[src/rtl/ex_mem_stage_pkg.sv]
// ----------------------------------------------------------------------------
// ex_mem_stage_pkg : shared RISC-V funct3 / result-source encodings and widths
// Rev 1.0
// ----------------------------------------------------------------------------
`default_nettype none

package ex_mem_stage_pkg;

  localparam logic [2:0] F3_BEQ  = 3'b000;
  localparam logic [2:0] F3_BNE  = 3'b001;
  localparam logic [2:0] F3_BLT  = 3'b100;
  localparam logic [2:0] F3_BGE  = 3'b101;
  localparam logic [2:0] F3_BLTU = 3'b110;
  localparam logic [2:0] F3_BGEU = 3'b111;

  localparam logic [1:0] RESULT_SRC_ALU = 2'b00;
  localparam logic [1:0] RESULT_SRC_MEM = 2'b01;
  localparam logic [1:0] RESULT_SRC_PC4 = 2'b10;

  localparam int RD_W_DEFAULT = 5;

  // The ALU runs SUB for BEQ/BNE and SLT/SLTU for the ordered compares,
  // so the zero flag and the result LSB are all a branch needs.
  function automatic logic branch_cond(input logic [2:0] funct3,
                                       input logic       zero,
                                       input logic       alu_lsb);
    logic cond;
    cond = 1'b0;
    case (funct3)
      F3_BEQ:           cond = zero;
      F3_BNE:           cond = !zero;
      F3_BLT, F3_BLTU:  cond = alu_lsb;
      F3_BGE, F3_BGEU:  cond = !alu_lsb;
      default:          cond = 1'b0;
    endcase
    return cond;
  endfunction

endpackage

`default_nettype wire

[src/rtl/ex_mem_stage_branch_unit.sv]
// ----------------------------------------------------------------------------
// branch_unit : combinational branch/jump taken resolution from ALU flags
// Rev 1.0
// ----------------------------------------------------------------------------
`default_nettype none

module branch_unit
  import ex_mem_stage_pkg::*;
(
  input  logic       jump,
  input  logic       branch,
  input  logic [2:0] funct3,
  input  logic       zero,
  input  logic       alu_lsb,
  output logic       taken
);

  assign taken = jump | (branch & branch_cond(funct3, zero, alu_lsb));

endmodule

`default_nettype wire

[src/rtl/ex_mem_stage.sv]
// ----------------------------------------------------------------------------
// ex_mem_stage : EX->MEM pipeline register with valid/ready handshake and
//                branch resolution; EX_MEM_SKID_EN adds a registered-ready skid.
// Rev 1.0
// ----------------------------------------------------------------------------
`default_nettype none

module ex_mem_stage
  import ex_mem_stage_pkg::*;
#(
  parameter int WIDTH = 32,
  parameter int RD_W  = RD_W_DEFAULT
) (
  input  logic             clk,
  input  logic             reset_n,
  input  logic             flush,
  input  logic             in_valid,
  output logic             in_ready,
  input  logic [WIDTH-1:0] in_alu_out,
  input  logic             in_zero,
  input  logic             in_branch,
  input  logic             in_jump,
  input  logic [2:0]       in_funct3,
  input  logic [WIDTH-1:0] in_pc_target,
  input  logic [RD_W-1:0]  in_rd,
  input  logic             in_reg_write,
  input  logic             in_mem_write,
  input  logic [1:0]       in_result_src,
  input  logic [WIDTH-1:0] in_write_data,
  output logic             out_valid,
  input  logic             out_ready,
  output logic [WIDTH-1:0] out_alu_out,
  output logic [RD_W-1:0]  out_rd,
  output logic             out_reg_write,
  output logic             out_mem_write,
  output logic [1:0]       out_result_src,
  output logic [WIDTH-1:0] out_write_data,
  output logic [WIDTH-1:0] out_pc_target,
  output logic             out_pc_src
);

  localparam int PW        = 3*WIDTH + RD_W + 5;
  localparam int TAKEN_BIT = PW - 1;

  logic          taken;
  logic          accept;
  logic [PW-1:0] in_bundle;
  logic [PW-1:0] out_bundle;

  branch_unit u_branch_unit (
    .jump    (in_jump),
    .branch  (in_branch),
    .funct3  (in_funct3),
    .zero    (in_zero),
    .alu_lsb (in_alu_out[0]),
    .taken   (taken)
  );

  assign in_bundle = {taken, in_pc_target, in_write_data, in_result_src,
                      in_mem_write, in_reg_write, in_rd, in_alu_out};
  assign {out_pc_src, out_pc_target, out_write_data, out_result_src,
          out_mem_write, out_reg_write, out_rd, out_alu_out} = out_bundle;

  assign accept = in_valid & in_ready;

`ifdef EX_MEM_SKID_EN
  logic          skid_valid;
  logic [PW-1:0] skid_bundle;

  // Ready depends only on the skid flop, breaking the out_ready->in_ready path.
  assign in_ready = !skid_valid;

  always_ff @(posedge clk or negedge reset_n) begin
    if (!reset_n) begin
      out_valid   <= 1'b0;
      out_bundle  <= '0;
      skid_valid  <= 1'b0;
      skid_bundle <= '0;
    end else if (flush) begin
      out_valid             <= 1'b0;
      out_bundle[TAKEN_BIT] <= 1'b0;
      skid_valid            <= 1'b0;
    end else if (!out_valid || out_ready) begin
      if (skid_valid) begin
        // accept is impossible here since in_ready is low while the skid holds data
        out_valid  <= 1'b1;
        out_bundle <= skid_bundle;
        skid_valid <= 1'b0;
      end else if (accept) begin
        out_valid  <= 1'b1;
        out_bundle <= in_bundle;
      end else begin
        out_valid             <= 1'b0;
        out_bundle[TAKEN_BIT] <= 1'b0;
      end
    end else if (accept) begin
      skid_valid  <= 1'b1;
      skid_bundle <= in_bundle;
    end
  end
`else
  assign in_ready = !out_valid | out_ready;

  always_ff @(posedge clk or negedge reset_n) begin
    if (!reset_n) begin
      out_valid  <= 1'b0;
      out_bundle <= '0;
    end else if (flush) begin
      out_valid             <= 1'b0;
      out_bundle[TAKEN_BIT] <= 1'b0;
    end else if (in_ready) begin
      if (accept) begin
        out_valid  <= 1'b1;
        out_bundle <= in_bundle;
      end else begin
        out_valid             <= 1'b0;
        out_bundle[TAKEN_BIT] <= 1'b0;
      end
    end
  end
`endif

endmodule

`default_nettype wire

[config.mk]
export PLATFORM = asap7
export DESIGN_NAME = ex_mem_stage
export DESIGN_NICKNAME = d
export VERILOG_FILES = /design/src/rtl/ex_mem_stage_pkg.sv /design/src/rtl/ex_mem_stage_branch_unit.sv /design/src/rtl/ex_mem_stage.sv
export SDC_FILE = /design/constraint.sdc
export NUM_CORES = 1
export LEC_CHECK = 0
export BUFFER_PORTS_ARGS = -buffer_cell BUFx3_ASAP7_75t_R
export CORE_MARGIN = 1
export CORE_UTILIZATION = 40
export CORNER = BC
export DETAILED_ROUTE_END_ITERATION = 16
export PLACE_DENSITY = 0.71
export SYNTH_ARGS = -nofsm -noshare
export SYNTH_HDL_FRONTEND = slang
export SYNTH_SLANG_ARGS = --single-unit
[constraint.sdc]
# times in ps, capacitances in fF
create_clock -name clk -period 155 [get_ports clk]
set_input_delay 23.25 -clock clk [delete_from_list [all_inputs] [get_ports clk]]
set_output_delay 23.25 -clock clk [all_outputs]
set_load 10 [all_outputs]
# Word-level counts from Yosys, hierarchy flattened
# Cells that the tools add are included.
dict set report totals {
  regBits 107
}
dict set report classes {
  mux 8
  bitwise_logic 5
  reduce_logical 8
  n_eq_ne 5
}
# cell count
set ops {}
lappend ops {{$mux 106} 1}
lappend ops {{$mux 105} 1}
lappend ops {{$eq 3x3->1 const B} 4}
lappend ops {{$mux 1} 5}
lappend ops {{$pmux 1 s4} 1}
lappend ops {{$reduce_or 2->1} 2}
lappend ops {{$eq 3x1->1 const B} 1}
lappend ops {{$logic_not 1->1} 3}
lappend ops {{$logic_not 3->1} 1}
lappend ops {{$reduce_and 3->1} 1}
lappend ops {{$and 1x1->1} 2}
lappend ops {{$or 1x1->1} 2}
lappend ops {{$reduce_bool 2->1} 1}
lappend ops {{$not 1->1} 1}

# Longest topological paths before layout
# Gate-level depths: netlist (run 1).
dict set report depth {
  depth_word 8
  mapped_depth 8
}

# Modules after synthesis
# Synthesis (run 1) repeated with hierarchy kept, for this count alone.
dict set report unflattened {
  hier_cells 489
  hier_area_um2 72.025
}
# mod cells_each area_per_inst_um2 n_inst
set modules_own_cells {}
lappend modules_own_cells {ex_mem_stage 479 71.121 1}
lappend modules_own_cells {branch_unit 10 0.904 1}

# Worst setup path after synthesis (run 1)
# Ideal clock, no wire load.
dict set report synth_path {
  path_kind {register -> register}
  from {register out_valid}
  to {register out_bundle[0]}
  required_ps 140.4
  stages_incl_launch_ff 8
  synth_period_minus_slack_ps 181.0
  setup_ps 14.6
  setup_slack_ps -26.0
  t_arrival_ps 166.4
  cell_sequence {DFFASRHQNx1 NOR2x2 INVx3 AND3x1 BUFx6f BUFx3 BUFx3 AO21x2}
}
dict set report synth_via {
  elab_chain_cells 4
}
# element line_no
set synth_lines {}
lappend synth_lines {{from (decl)} ex_mem_stage.sv:30} ;# output logic out_valid,
lappend synth_lines {{from (signal assigned)} ex_mem_stage.sv:106} ;# out_valid <= 1'b0;
lappend synth_lines {{from (signal assigned)} ex_mem_stage.sv:109} ;# out_valid <= 1'b0;
lappend synth_lines {{from (signal assigned)} ex_mem_stage.sv:113} ;# out_valid <= 1'b1;
lappend synth_lines {{$logic_not 1->1 (*)} ex_mem_stage.sv:102} ;# assign in_ready = !out_valid | out_ready;
lappend synth_lines {{$or 1x1->1 (*)} ex_mem_stage.sv:102}
lappend synth_lines {{net in_ready} ex_mem_stage.sv:18} ;# output logic in_ready,
lappend synth_lines {{$and 1x1->1} ex_mem_stage.sv:64} ;# assign accept = in_valid & in_ready;
lappend synth_lines {{$reduce_and 3->1 (no line) (*)} --}
lappend synth_lines {{to (signal assigned)} ex_mem_stage.sv:114} ;# out_bundle <= in_bundle;
lappend synth_lines {{to (decl)} ex_mem_stage.sv:48} ;# logic [PW-1:0] out_bundle;
# The timed path passes the listed nets; every way through them passes the cells marked *.
# A chain may end at the register's enable or synchronous reset.

# Worst setup path in the final report (run 1)
dict set report layout_path {
  from {register out_valid}
  to {register out_bundle[3]}
}
dict set report layout_via {
  elab_chain_cells 4
}
# element line_no
set layout_lines {}
lappend layout_lines {{$logic_not 1->1 (*)} ex_mem_stage.sv:102}
lappend layout_lines {{$or 1x1->1 (*)} ex_mem_stage.sv:102}
lappend layout_lines {{$and 1x1->1} ex_mem_stage.sv:64}
lappend layout_lines {{$reduce_and 3->1 (no line) (*)} --}
# Every way passes the cells marked *; elsewhere a longest branch is shown, timed or not.

==> results, run 1 <==
- The flow ran to the end, but the final reports show violations.
- The checks that failed: setup timing.
- The remaining global-route overflow is 0.
- Walking the worst path, the cells encountered are NOR2x2 > INVx4 > AND3x4 > BUFx6f > BUFx12f > NOR2x2 > AO21x2.
- The post-synthesis compound-gate area fraction is 15.7%.
- The worst min-delay path category is in2reg.
- The aggregate negative setup slack is -1066 ps.
- For this block, the initial DRC count from the detailed router was 100.
- The worst vdd rail ir drop is 0.00763 V.
- The clock latency on the worst-skew pair is 49 ps.
- In this run the worst path has a maximum fanout of 8.
- Yosys attributes the largest share of cell area to DFFASRHQNx1_ASAP7_75t_R 58%, NOR2x1_ASAP7_75t_R 13%, AO21x2_ASAP7_75t_R 12%.
- The area of the die is 232 um2.
- After floorplanning, the core was divided into 48 placement rows.
- The growth of design area from synthesis to finish is 83.8%.
- The portion of the post-synthesis area used by sequential elements is 58.0%.
- The pre-antenna-repair detailed-routing pass consisted of 4 iterations.
- The number of different library cells used by synthesis comes to 19.
- CTS placed an instance of BUFx4_ASAP7_75t_R at the clock tree root.
- In this run the power density over the cells is 28,800 mW/mm2.
- After clock tree synthesis, the clock-pin slew on the worst setup and hold paths is 21 ps.
- Global routing used 9.27% of the available tracks across all layers.
- The achievable frequency is 5790 MHz.
- In this run the tightest slew margin relative to its limit is 75.5%.
- After Yosys synthesis, XOR and XNOR cells account for 0% of the synthesized area.
- The estimated wirelength of the detail-placed design is 1230 um.
- The finished cells cover 128 um2.
- By area, the combinational part of the netlist is dominated by compound AO/OA/AOI/OAI gates.
- The library cell contributing the largest single delay on the critical path is DFFASRHQNx1_ASAP7_75t_R.
- Along the worst hold path, the cell count comes to 4.
- The leakage power summed over all cells is 68.8 nW.
- The library cell occupying the most area in the post-synthesis netlist is DFFASRHQNx1_ASAP7_75t_R.
- The slack of the critical path is -17.7 ps.
- The post-synthesis share of cell area spent on and, or, nand and nor gates is 13.9%.
- The most used flip-flop cell after synthesis is DFFASRHQNx1_ASAP7_75t_R.
- The number of antenna repair diodes is 0.
- STA puts the critical path data required time at 191 ps.
- The final setup violation count is 109.
- The number of hold violations in the final report is 0.
- Clock tree synthesis found a total of 107 sinks.
- The number of max-slew violations in the final report came to 0.
- The library cells used most frequently in the layout, excluding fill and tap cells, are 239 x BUFx3_ASAP7_75t_R, 220 x BUFx2_ASAP7_75t_R, 109 x INVx1_ASAP7_75t_R.
- The via density per instance is 5.65.
- The library cell used most frequently in the layout, excluding fill and tap cells, is BUFx3_ASAP7_75t_R.
- The type of the worst setup path is reg2reg.
- Measured along the x axis, the die boundary spans 15.2 um.
- The number of standard cells after synthesis is 464.
- The maximum number of pins on one net before global-route repair is 31.
- Once detail routing completed, the nets flagged for antenna violations numbered 0.
- The final layout net count is 1,228.
- After detailed routing, the number of remaining DRC violations is 0.
- In this run the critical register-to-register path is captured at out_bundle[3].
- The first global-routing pass estimated 2790 um of wire.
- The multi-input combinational cells in the finished layout cover a total of 22.3 um2.
- The dominant cell type by count on the critical path is NOR2x2_ASAP7_75t_R.
- The synthesized design contains 107 register bits.
- TritonCTS built the clock tree.
- The standard cell area after detailed placement is 95.6 um2.
- The hold path endpoint is out_bundle[105].
- The transition time at the pin with the least slew margin is 78.3 ps.
- The adder-cell share of the synthesized area is 0%.
- The routed design could run at a clock period as short as 173 ps.
- The startpoint class of the critical path is a register.
- The max-cap violation count is 0.
- For this run, the number of Yosys warnings is 1.
- Setup repair after global routing could not meet its margin everywhere.
- In the finished design, the share of the clock period the worst path needs comes to 111%.
- For the worst flop-to-flop path, the logic depth is 7.
- The post-synthesis async set-or-reset flop share is 100%.
- Input and output buffers added on the ports amount to 223.
- The worst clock skew is 3.06 ps.
- The number of global-route vias before repair is 5,943.
- The initial utilization of the core area, before any placement, comes to 40.9%.
- The routability-driven placement congestion ratio is 0.578.
- The die is 15.2 um tall.
- The combined flip-flop and latch cell area is 40.6 um2.
- In the final layout, the share of cells above drive strength 1 is 60.5%.
- At the placement stage, the worst setup path has a slack of -18.4 ps.
- The final layout contains routed wiring with a total length of 2170 um.
- STA classifies the critical path endpoint as a register.
- The area share of the largest cell type after synthesis is 58.0%.
- The worst endpoint data arrival time is 209 ps.
- The total via count in the routed design is 6,844.
- In this design, the stage delay of the slowest critical-path cell is 52 ps.
- The synthesized netlist occupies a cell area of 69.9 um2.
- Clock tree synthesis inserted a total of 9 buffers.
- The worst hold path begins at in_funct3[2].
- The clock tree synthesis step divided the H-tree into 3 levels.
- Fill cells in the final layout number 663.
- The post-synthesis average cell area is 0.151 um2.
- The number of primary I/O pins is 224.
- The worst register-to-register path begins at out_valid.
- For flop-to-flop paths, the worst setup slack is -18 ps.
- The routed length per instance is 1.79 um.
- The maximum number of buffers from clock root to sink is 2.
- The core region is 171 um2.
[repair_timing]
item	CTS	global route
pin swaps	19	11
setup buffers	9	78
resized for setup	16	170
endpoints found under the hold margin	126	17
cloned	1	5
hold buffers	183	36
setup endpoints to repair	119	212
[critical path: cells and delay by family (launching register included)]
kind	cells	cell delay (ps)
flip-flops	1	52
AND/OR/NAND/NOR	3	48
buffers and inverters	3	41
AO/OA/AOI/OAI	1	13
[registers in the layout, summed over array words and instances (netlist names)]
signal,count
out_valid,1
out_bundle,106
[worst max-delay path by stage]
stage | from | end | slack (ps)
floorplan | out_valid | out_bundle[0] | -20
global placement | out_valid | out_bundle[59] | -16
detailed placement | out_valid | out_bundle[68] | -18
CTS | out_valid | out_bundle[69] | -15
global route | out_valid | out_bundle[3] | -22
finish | out_valid | out_bundle[3] | -18
[report_power, final]
part	internal [mW]	total [mW]	switching (mW)
logic	0.909	1.96	1.05
clock network	0.267	0.593	0.326
registers	1.04	1.15	0.108
[routing by layer]
layer  vias up  track usage, %  routed length, um
M4         128            3.83                274
M1        2567               -                  -
M5           0            3.59                101
M7           -               0                  0
M6           0               0                  0
M3         556            18.8               1130
M2        3593            19.3                664
[stage by stage]
stage,utilization [%],power [mW],hold WS [ps],cells
6_report,75.2,3.70,2.87,1211
2_1_floorplan,-,2.20,6.35,570
4_1_cts,65.8,3.32,-14.6,1092
3_5_place_dp,56.0,2.61,28.4,885
3_3_place_gp,56.0,2.60,27.9,885
5_1_grt,75.2,3.79,0.570,1211
[cell type report]
cell class,count,area share [%]
clock inverters,1,0.0567
inverters,111,3.82
multi-input cells,223,17.4
clock buffers,13,1.27
well taps,96,2.18
flip-flops and latches,107,31.6
repair buffers,553,40.1
tie cells,107,3.64
[synth_stat cells, types with 2 or more instances]
cell	count
AOI21x1_ASAP7_75t_R	2
DFFASRHQNx1_ASAP7_75t_R	107
BUFx12f_ASAP7_75t_R	9
AO21x1_ASAP7_75t_R	26
OR3x1_ASAP7_75t_R	2
AO21x2_ASAP7_75t_R	80
NOR2x1_ASAP7_75t_R	105
INVx1_ASAP7_75t_R	110
BUFx3_ASAP7_75t_R	13
[cell families after synthesis]
logic type | count (synthesis)
buffers and inverters | 135
other | 1
flip-flops | 107
AO/OA/AOI/OAI | 111
AND/OR/NAND/NOR | 110
(Power assumes the default switching activity.)
==> inputs of run 2 (changes only) <==
--- a/config.mk
+++ b/config.mk
@@ -6,11 +6,12 @@
 export NUM_CORES = 1
 export LEC_CHECK = 0
 export BUFFER_PORTS_ARGS = -buffer_cell BUFx3_ASAP7_75t_R
+export CORE_ASPECT_RATIO = 0.6
 export CORE_MARGIN = 1
-export CORE_UTILIZATION = 40
+export CORE_UTILIZATION = 45
 export CORNER = BC
 export DETAILED_ROUTE_END_ITERATION = 16
-export PLACE_DENSITY = 0.71
+export PLACE_DENSITY = 0.78
 export SYNTH_ARGS = -nofsm -noshare
 export SYNTH_HDL_FRONTEND = slang
 export SYNTH_SLANG_ARGS = --single-unit
==> run 2 against run 1 <==
Against the previous run:
- clock-buffer cell count is 4 lower
- utilization rose by 9.9 points
- sequential share of layout area is 0.15 points lower
- clock skew is 0.81 ps higher
- the run still ends with setup timing unresolved
- hold slack lost 1.4 ps
- die area fell by 9.0%
- flip-flop and latch count stayed put
- critical path type unchanged
==> results, run 2 (synthesis results as in run 1) <==
- The run finished, with violations left.
- The checks that failed: setup timing.
- The via density per instance is 6.04 (+6.8%).
- The largest registers in the layout are out_bundle x106, out_valid x1.
- The critical path required time was 191 ps (about the same).
- The total stage count of the critical path is 6 (-1).
- The number of cells on the worst reg-to-reg path is 6 (-1).
- The number of max-slew violations in the final report came to 0 (unchanged).
- The transition time at the pin with the least slew margin was 74.6 ps (-3.67 ps).
- The fraction of power consumed by sequential logic is 31.6% (+0.5 points).
- The number of primary I/O pins is 224 (unchanged).
- The timing endpoint of the critical path is out_bundle[98].
- The setup slack after placement is -16.3 ps (+2.13 ps).
- The worst vdd rail ir drop is 0.0125 V (+63%).
- The peak per-stage delay on the critical path is 52 ps (about the same).
- The library cell used most frequently in the layout, excluding fill and tap cells, is BUFx3_ASAP7_75t_R.
- The clock transition at the register clock pins on the worst setup and hold paths after CTS came to 25 ps (+4 ps).
- The total via count in the routed design came to 7,212 (+5.4%).
- The worst register-to-register path ends at out_bundle[98].
- The buffering stage count on the worst path with inverters included is 2 (-1).
- The clock power share is 13.7% (-2.3 points).
- The power density relative to cell area is 28,400 mW/mm2 (-1.4%).
- The final cell utilization of the core is 85.2% (+9.9 points).
- The worst reg-to-reg setup slack is -20 ps (-2 ps).
- The final setup violation count is 116 (+6.4%).
- The worst setup path is captured at a register.
- The area of the die was 211 um2 (-9.0%).
- The slack of the critical path is -20.2 ps (-2.49 ps).
- The core region area is 152 um2 (-11%).
- The DRC marker count from the first detailed-route iteration is 133 (+33%).
- In this run the clock root is driven by a BUFx4_ASAP7_75t_R.
- The final design area excluding fillers is 129 um2 (+0.49%).
- The starting density of the core came to 46.1% (+5.2 points).
- The cell count after placement is 855 (-3.4%).
- The aggregate negative setup slack came to -1200 ps (-134 ps).
- The maximum number of buffers from clock root to sink is 2 (unchanged).
- The number of design rule violations left after detail routing is 0 (unchanged).
- The worst min-delay path category is in2async.
- The share of power burned in combinational logic is 54.7% (+1.8 points).
- The vertical die dimension is 11.7 um (-23%).
- The number of levels in the clock H-tree was 3 (unchanged).
- The first-pass detailed-route iteration total is 3 (-1).
- TritonCTS built the clock tree.
- The floorplan die width is 18.1 um (+19%).
- The quantity of I/O buffers inserted on ports is 223 (unchanged).
- The total routed wirelength is 2540 um (+17%).
- The maximum number of pins on one net before global-route repair is 30 (-3.2%).
- The worst setup path startpoint is out_valid.
- The startpoint identified for the worst register-to-register timing path is out_valid.
- The post-detailed-route count of antenna-violating nets is 0 (unchanged).
- The remaining global-route overflow is 0 (unchanged).
- The max-cap violation count was 0 (unchanged).
- The worst endpoint data arrival time is 211 ps (+2 ps).
- Setup repair after global routing could not meet its margin everywhere.
- The routability-driven placement congestion ratio is 0.583 (+0.88%).
- The clock latency on the worst-skew pair is 49 ps (about the same).
- In the layout the commonest cells are 266 x BUFx3_ASAP7_75t_R, 217 x BUFx2_ASAP7_75t_R, 110 x INVx1_ASAP7_75t_R.
- The number of rows created at floorplan is 35 (-27%).
- Traced cell by cell, the critical path runs through NOR2x2 > INVx4 > AND3x4 > BUFx12f > NOR2x1 > AO21x1.
- The overall global routing resource usage is 11.3% (+2.0 points).
- The worst clock skew came to 3.87 ps (+0.812 ps).
- The switching power is 1.54 mW (+4.2%).
- The number of global-route vias before repair is 6,176 (+3.9%).
- The achievable frequency is 5710 MHz (-1.4%).
- The worst hold slack across all endpoints was 1.46 ps (-1.41 ps).
- The share of final-layout standard cells stronger than drive strength 1 is 62.0% (+1.5 points).
- The standard cell area after detailed placement is 94.7 um2 (-0.92%).
- The flip-flop count of the largest register, all copies and words added was 106 (unchanged).
- The internal power was 2.12 mW (-4.3%).
- STA classifies the critical path startpoint as a register.
- The number of standard cells in the layout, taps in and fillers out is 1,195 (-1.3%).
- The register with the most flip-flops is out_bundle.
- The estimated wirelength of the detail-placed design came to 1320 um (+7.0%).
- The number of antenna repair diodes is 0 (unchanged).
- The total clock buffers created by CTS was 9 (unchanged).
- The library cell contributing the largest single delay on the critical path is DFFASRHQNx1_ASAP7_75t_R.
- The number of sinks on the clock net was 107 (unchanged).
- The leakage power summed over all cells is 70.1 nW (+2.0%).
- The share of the cycle needed by the critical path after routing came to 113% (+1.6 points).
- The maximum net fanout on the critical path came to 23 (+15).
- The routed length per instance was 2.12 um (+19%).
- The final layout net count is 1,239 (+0.90%).
- The final critical-path required period is 175 ps (+2.49 ps).
- The first-pass GRT wire length came to 3060 um (+9.8%).
- The growth of design area from synthesis to finish is 84.7%.
- The switching part of the total came to 42.1% (+2.1 points).
- The worst relative slew slack came to 76.7% (+1.1 points).
- The number of hold violations in the final report was 0 (unchanged).
- On the critical path the largest part of the delay comes from simple AND/OR/NAND/NOR gates.
- The type of the worst setup path is reg2reg.
- The total design power came to 3.66 mW (-0.92%).
-- run 2: cell count changes in the layout (fill, tap and decap cells not counted), sizes merged --
cell / previous run / this run
AND3: 3 / 4
INV: 112 / 115
BUF: 566 / 572
-- run 2: how the worst min path moves through the flow --
stage / end / cells past startpoint / start / slack, ps
CTS: out_bundle[17] / 2 / in_alu_out[17] / -14
finish: out_bundle[42] / 3 / reset_n / 1
detailed placement: out_bundle[4] / 1 / reset_n / 29
floorplan: out_bundle[0] / 0 / reset_n / 6
global route: out_bundle[42] / 3 / reset_n / 0.7
global placement: out_bundle[4] / 1 / reset_n / 28
-- run 2: per-layer routing --
layer | global-route usage [%] | part of all wire (%) | routed length, um | up-vias
M1 | - | - | - | 2590
M2 | 24.2 | 29 | 736 | 3741
M3 | 22.5 | 51 | 1290 | 756
M4 | 6.00 | 16 | 413 | 125
M5 | 2.86 | 3.9 | 98 | 0
M6 | 0 | 0 | 0 | 0
M7 | 0 | 0 | 0 | -
-- run 2: final cells by class --
cell class / instances / area, um2
Tap cell: 70 / 2.04
Tie cell: 107 / 4.68
Clock buffer: 9 / 0.919
Inverter: 111 / 4.90
Timing Repair Buffer: 563 / 52.4
Clock inverter: 4 / 0.350
Sequential cell: 107 / 40.6
Fill cell: 494 / 22.4
Multi-Input combinational cell: 224 / 23.2
-- run 2: power by group through the flow --
| stage | sequential [mW] | combinational (mW) | clock (mW) |
|---|---|---|---|
| final | 1.16 | 2.00 | 0.502 |
| after global routing | 1.17 | 2.05 | 0.523 |
| after CTS | 1.17 | 1.57 | 0.497 |
| after detailed placement | 1.19 | 1.42 | 0 |
| after global placement | 1.19 | 1.41 | 0 |
| after floorplan | 1.18 | 1.03 | 0 |
-- run 2: tightest hold or removal path: cells and delay by family --
family,cells,cell delay [ps]
buf+inv,3,49
-- run 2: what timing repair did --
action,in CTS,in global routing
pin swaps,36,9
endpoints found under the setup margin,114,206
hold buffers,178,39
resized for setup,28,150
gates cloned,7,10
setup buffers,6,90
hold endpoints to repair,126,19
==> inputs of run 3 (changes only) <==
--- a/config.mk
+++ b/config.mk
@@ -5,6 +5,7 @@
 export SDC_FILE = /design/constraint.sdc
 export NUM_CORES = 1
 export LEC_CHECK = 0
+export ABC_AREA = 1
 export BUFFER_PORTS_ARGS = -buffer_cell BUFx3_ASAP7_75t_R
 export CORE_ASPECT_RATIO = 0.6
 export CORE_MARGIN = 1
==> constraint.sdc (replaced) <==
# times in ps, capacitances in fF
create_clock -name clk -period 155 [get_ports clk]
set_input_delay 31 -clock clk [delete_from_list [all_inputs] [get_ports clk]]
set_output_delay 31 -clock clk [all_outputs]
set_load 10 [all_outputs]
==> run 3 against run 2 <==
Against the previous run:
- the run still ends with setup timing unresolved
- synthesized cell count did not move
- critical path type is now reg2out
- clock power rose by 6.6%
- global-route usage rose by 0.58 points
- sequential share of layout area rose by 1.4 points
- sequential power barely moved
- largest power group unchanged
- worst setup slack got worse by 5.2 ps
==> results, run 3 <==
- The leakage power summed over all cells came to 68.0 nW (-3.1%).
- The post-detailed-route count of antenna-violating nets is 0 (unchanged).
- The final layout net count is 1,153 (-6.9%).
- The achievable frequency is 5540 MHz (-2.9%).
- From synthesis to final layout, the design area changed by 76.5%.
- The startpoint of the tightest hold check path is in_pc_target[20].
- The number of design rule violations left after detail routing is 0 (unchanged).
- The cell count after placement came to 861 (+0.70%).
- The checks that failed: setup timing.
- The maximum number of pins on one net before global-route repair is 29 (-3.3%).
- Setup repair after global routing could not meet its margin everywhere.
- The critical path required time was 124 ps (-67 ps).
- The starting density of the core is 46.2% (+0.11 points).
- The final setup violation count is 205 (+77%).
- The worst endpoint data arrival time came to 149 ps (-62 ps).
- The total via count in the routed design is 6,376 (-12%).
- The worst vdd rail ir drop is 0.0142 V (+14%).
- The floorplan die width is 18.1 um (+0.11%).
- The worst min-delay path category is in2reg.
- The commonest non-fill, non-tap cell in the layout is BUFx3_ASAP7_75t_R.
- The number of global-route vias before repair is 6,215 (+0.63%).
- The number of sinks on the clock net is 107 (unchanged).
- The flip-flop count of the largest register, all copies and words added is 106 (unchanged).
- The number of primary I/O pins is 224 (unchanged).
- The DRC marker count from the first detailed-route iteration was 171 (+29%).
- The clock tree from TritonCTS is done.
- The transition time at the pin with the least slew margin was 87.2 ps (+12.6 ps).
- The worst hold slack across all endpoints is 0.576 ps (-0.885 ps).
- The portion of the post-synthesis area used by sequential elements is 57.9% (-0.13 points).
- The wire length on M3 was 1060 um (-18%).
- The mapped cell area is 70.1 um2 (+0.23%).
- The core region area is 152 um2 (unchanged).
- The library cell occupying the most area in the post-synthesis netlist is DFFASRHQNx1_ASAP7_75t_R.
- The estimated wirelength of the detail-placed design came to 1320 um (about the same).
- The number of antenna repair diodes came to 0 (unchanged).
- The number of rows created at floorplan was 35 (unchanged).
- The remaining global-route overflow is 0 (unchanged).
- The number of max-slew violations in the final report is 0 (unchanged).
- The register with the most flip-flops is out_bundle.
- The worst relative slew slack came to 72.8% (-3.9 points).
- The worst reg-to-reg setup slack is -21 ps (about the same).
- The share of final-layout standard cells stronger than drive strength 1 was 56.0% (-6.1 points).
- By area the synthesized netlist is led by DFFASRHQNx1_ASAP7_75t_R 58%, NOR2x1_ASAP7_75t_R 13%, AO21x2_ASAP7_75t_R 12%.
- The maximum number of buffers from clock root to sink is 2 (unchanged).
- The final critical-path required period came to 180 ps (+5.15 ps).
- The clock transition at the register clock pins on the worst setup and hold paths after CTS was 26 ps (about the same).
- The first-pass GRT wire length is 3190 um (+4.2%).
- The post-synthesis async set-or-reset flop share was 100% (unchanged).
- The most critical setup path has its startpoint at out_valid.
- The max-cap violation count is 0 (unchanged).
- The clock latency on the worst-skew pair is 48 ps (about the same).
- The first-pass detailed-route iteration total is 4 (+1).
- The startpoint class of the critical path is a register.
- The worst setup path is captured at an output pin.
- The worst clock skew was 2.66 ps (-1.21 ps).
- The number of warnings issued by yosys is 1 (unchanged).
- The number of hold violations in the final report is 0 (unchanged).
- The routed length per instance is 1.92 um (-9.4%).
- The count of unique library cells instantiated by Yosys is 19 (unchanged).
- The hold path depth is 3.
- The maximum net fanout on the critical path is 2 (-91%).
- The share of the cycle needed by the critical path after routing is 116% (+3.3 points).
- The post-synthesis average cell area is 0.151 um2 (+0.23%).
- The slack of the critical path is -25.4 ps (-5.15 ps).
- The setup slack after placement was -13.4 ps (+2.85 ps).
- The overall global routing resource usage is 11.9% (+0.58 points).
- The worst register-to-register path begins at out_valid.
- The aggregate negative setup slack was -1908 ps (-708 ps).
- The total design power is 3.78 mW (+3.0%).
- The standard cell area after detailed placement was 95.1 um2 (+0.45%).
- The wire length the detailed router placed on M2 was 633 um (-14%).
- The routability-driven placement congestion ratio was 0.581 (-0.43%).
- The routed length on M4 is 360 um (-13%).
- The number of fill cells in the layout is 530 (+7.3%).
- The total clock buffers created by CTS came to 9 (unchanged).
- The area share of the largest cell type after synthesis is 57.9% (-0.13 points).
- The commonest cells after synthesis are 109 x INVx1_ASAP7_75t_R, 107 x DFFASRHQNx1_ASAP7_75t_R, 106 x NOR2x1_ASAP7_75t_R.
- The type of the worst setup path is reg2out.
- The number of levels in the clock H-tree came to 3 (unchanged).
- The flow ran to the end, but the final reports show violations.
- The vertical die dimension came to 11.7 um (+0.10%).
- The quantity of I/O buffers inserted on ports is 223 (unchanged).
- The final design area excluding fillers is 124 um2 (-4.3%).
- The area of the die was 211 um2 (+0.21%).
- In the layout the commonest cells are 236 x BUFx3_ASAP7_75t_R, 117 x BUFx2_ASAP7_75t_R, 116 x BUFx6f_ASAP7_75t_R.
- The most repeated cell in the gate-level netlist after synthesis is INVx1_ASAP7_75t_R.
- CTS placed an instance of BUFx4_ASAP7_75t_R at the clock tree root.
- The power density relative to cell area is 30,500 mW/mm2 (+7.6%).
- The number of standard cells in the layout, taps in and fillers out is 1,112 (-6.9%).
- The via density per instance is 5.73 (-5.0%).
- The number of cells on the worst reg-to-reg path was 7 (+1).
- The final cell utilization of the core is 81.6% (-3.6 points).
- The count of state elements after synthesis is 107 (unchanged).
- The number of standard cells after synthesis is 464 (unchanged).
- The most used flip-flop cell after synthesis is DFFASRHQNx1_ASAP7_75t_R.
- The total routed wirelength is 2140 um (-16%).
- In the final layout, the registers with the most flip-flops are out_bundle x106, out_valid x1.
[run 3: path summary, 6_finish.rpt]
path	endpoint
worst min-delay path	out_bundle[93]
max in group asynchronous	out_bundle[99]
worst max-delay path	in_ready
worst min register to register	out_bundle[66]
min in group asynchronous	out_bundle[70]
worst max register to register	out_bundle[45]
[run 3: critical path: stages, from the launching register on]
cell	delay, ps
DFFASRHQNx1_ASAP7_75t_R	52
NOR2x2_ASAP7_75t_R	14
INVx4_ASAP7_75t_R	7
BUFx6f_ASAP7_75t_R	12
BUFx12f_ASAP7_75t_R	13
[run 3: area by class of cell]
class,instances,area [um2],area share (%)
repair buffers,480,48.9,39.6
flip-flops and latches,107,40.6,32.8
multi-input cells,222,21.0,17.0
inverters,110,4.87,3.94
tie cells,107,4.68,3.79
well taps,70,2.04,1.65
clock buffers,11,1.06,0.861
clock inverters,5,0.452,0.366
[run 3: cells by family after synthesis]
group           Yosys count  share of synthesized area [%]
buf+inv                 134                           12.3
simple gates            112                           14.1
compound gates          108                           15.2
flops                   107                           57.9
xor+xnor                  2                          0.458
other cells               1                         0.0624
[run 3: what timing repair did]
action | 4_1_cts | 5_1_grt
hold endpoints to repair | 131 | 2
resized for setup | 227 | 17
setup buffers | 85 | 35
setup endpoints to repair | 213 | 213
hold buffers | 112 | 2
cloned | 0 | 1
pin swaps | 32 | 3
[run 3: where the power goes]
part | leakage [nW] | total (mW) | switching (mW) | internal (mW)
combinational | 54.6 | 2.08 | 1.08 | 1.00
sequential | 12.3 | 1.16 | 0.111 | 1.05
clock | 1.11 | 0.535 | 0.356 | 0.179
total | 68.0 | 3.78 | 1.54 | 2.23
[run 3: metal layers]
layer | GRT usage (%) | share of wire, % | vias to the layer above
M1 | - | - | 2410
M2 | 25.2 | 30 | 3243
M3 | 24.5 | 49 | 606
M4 | 5.64 | 17 | 117
M5 | 2.77 | 4.1 | 0
M6 | 0 | 0 | 0
M7 | 0 | 0 | -
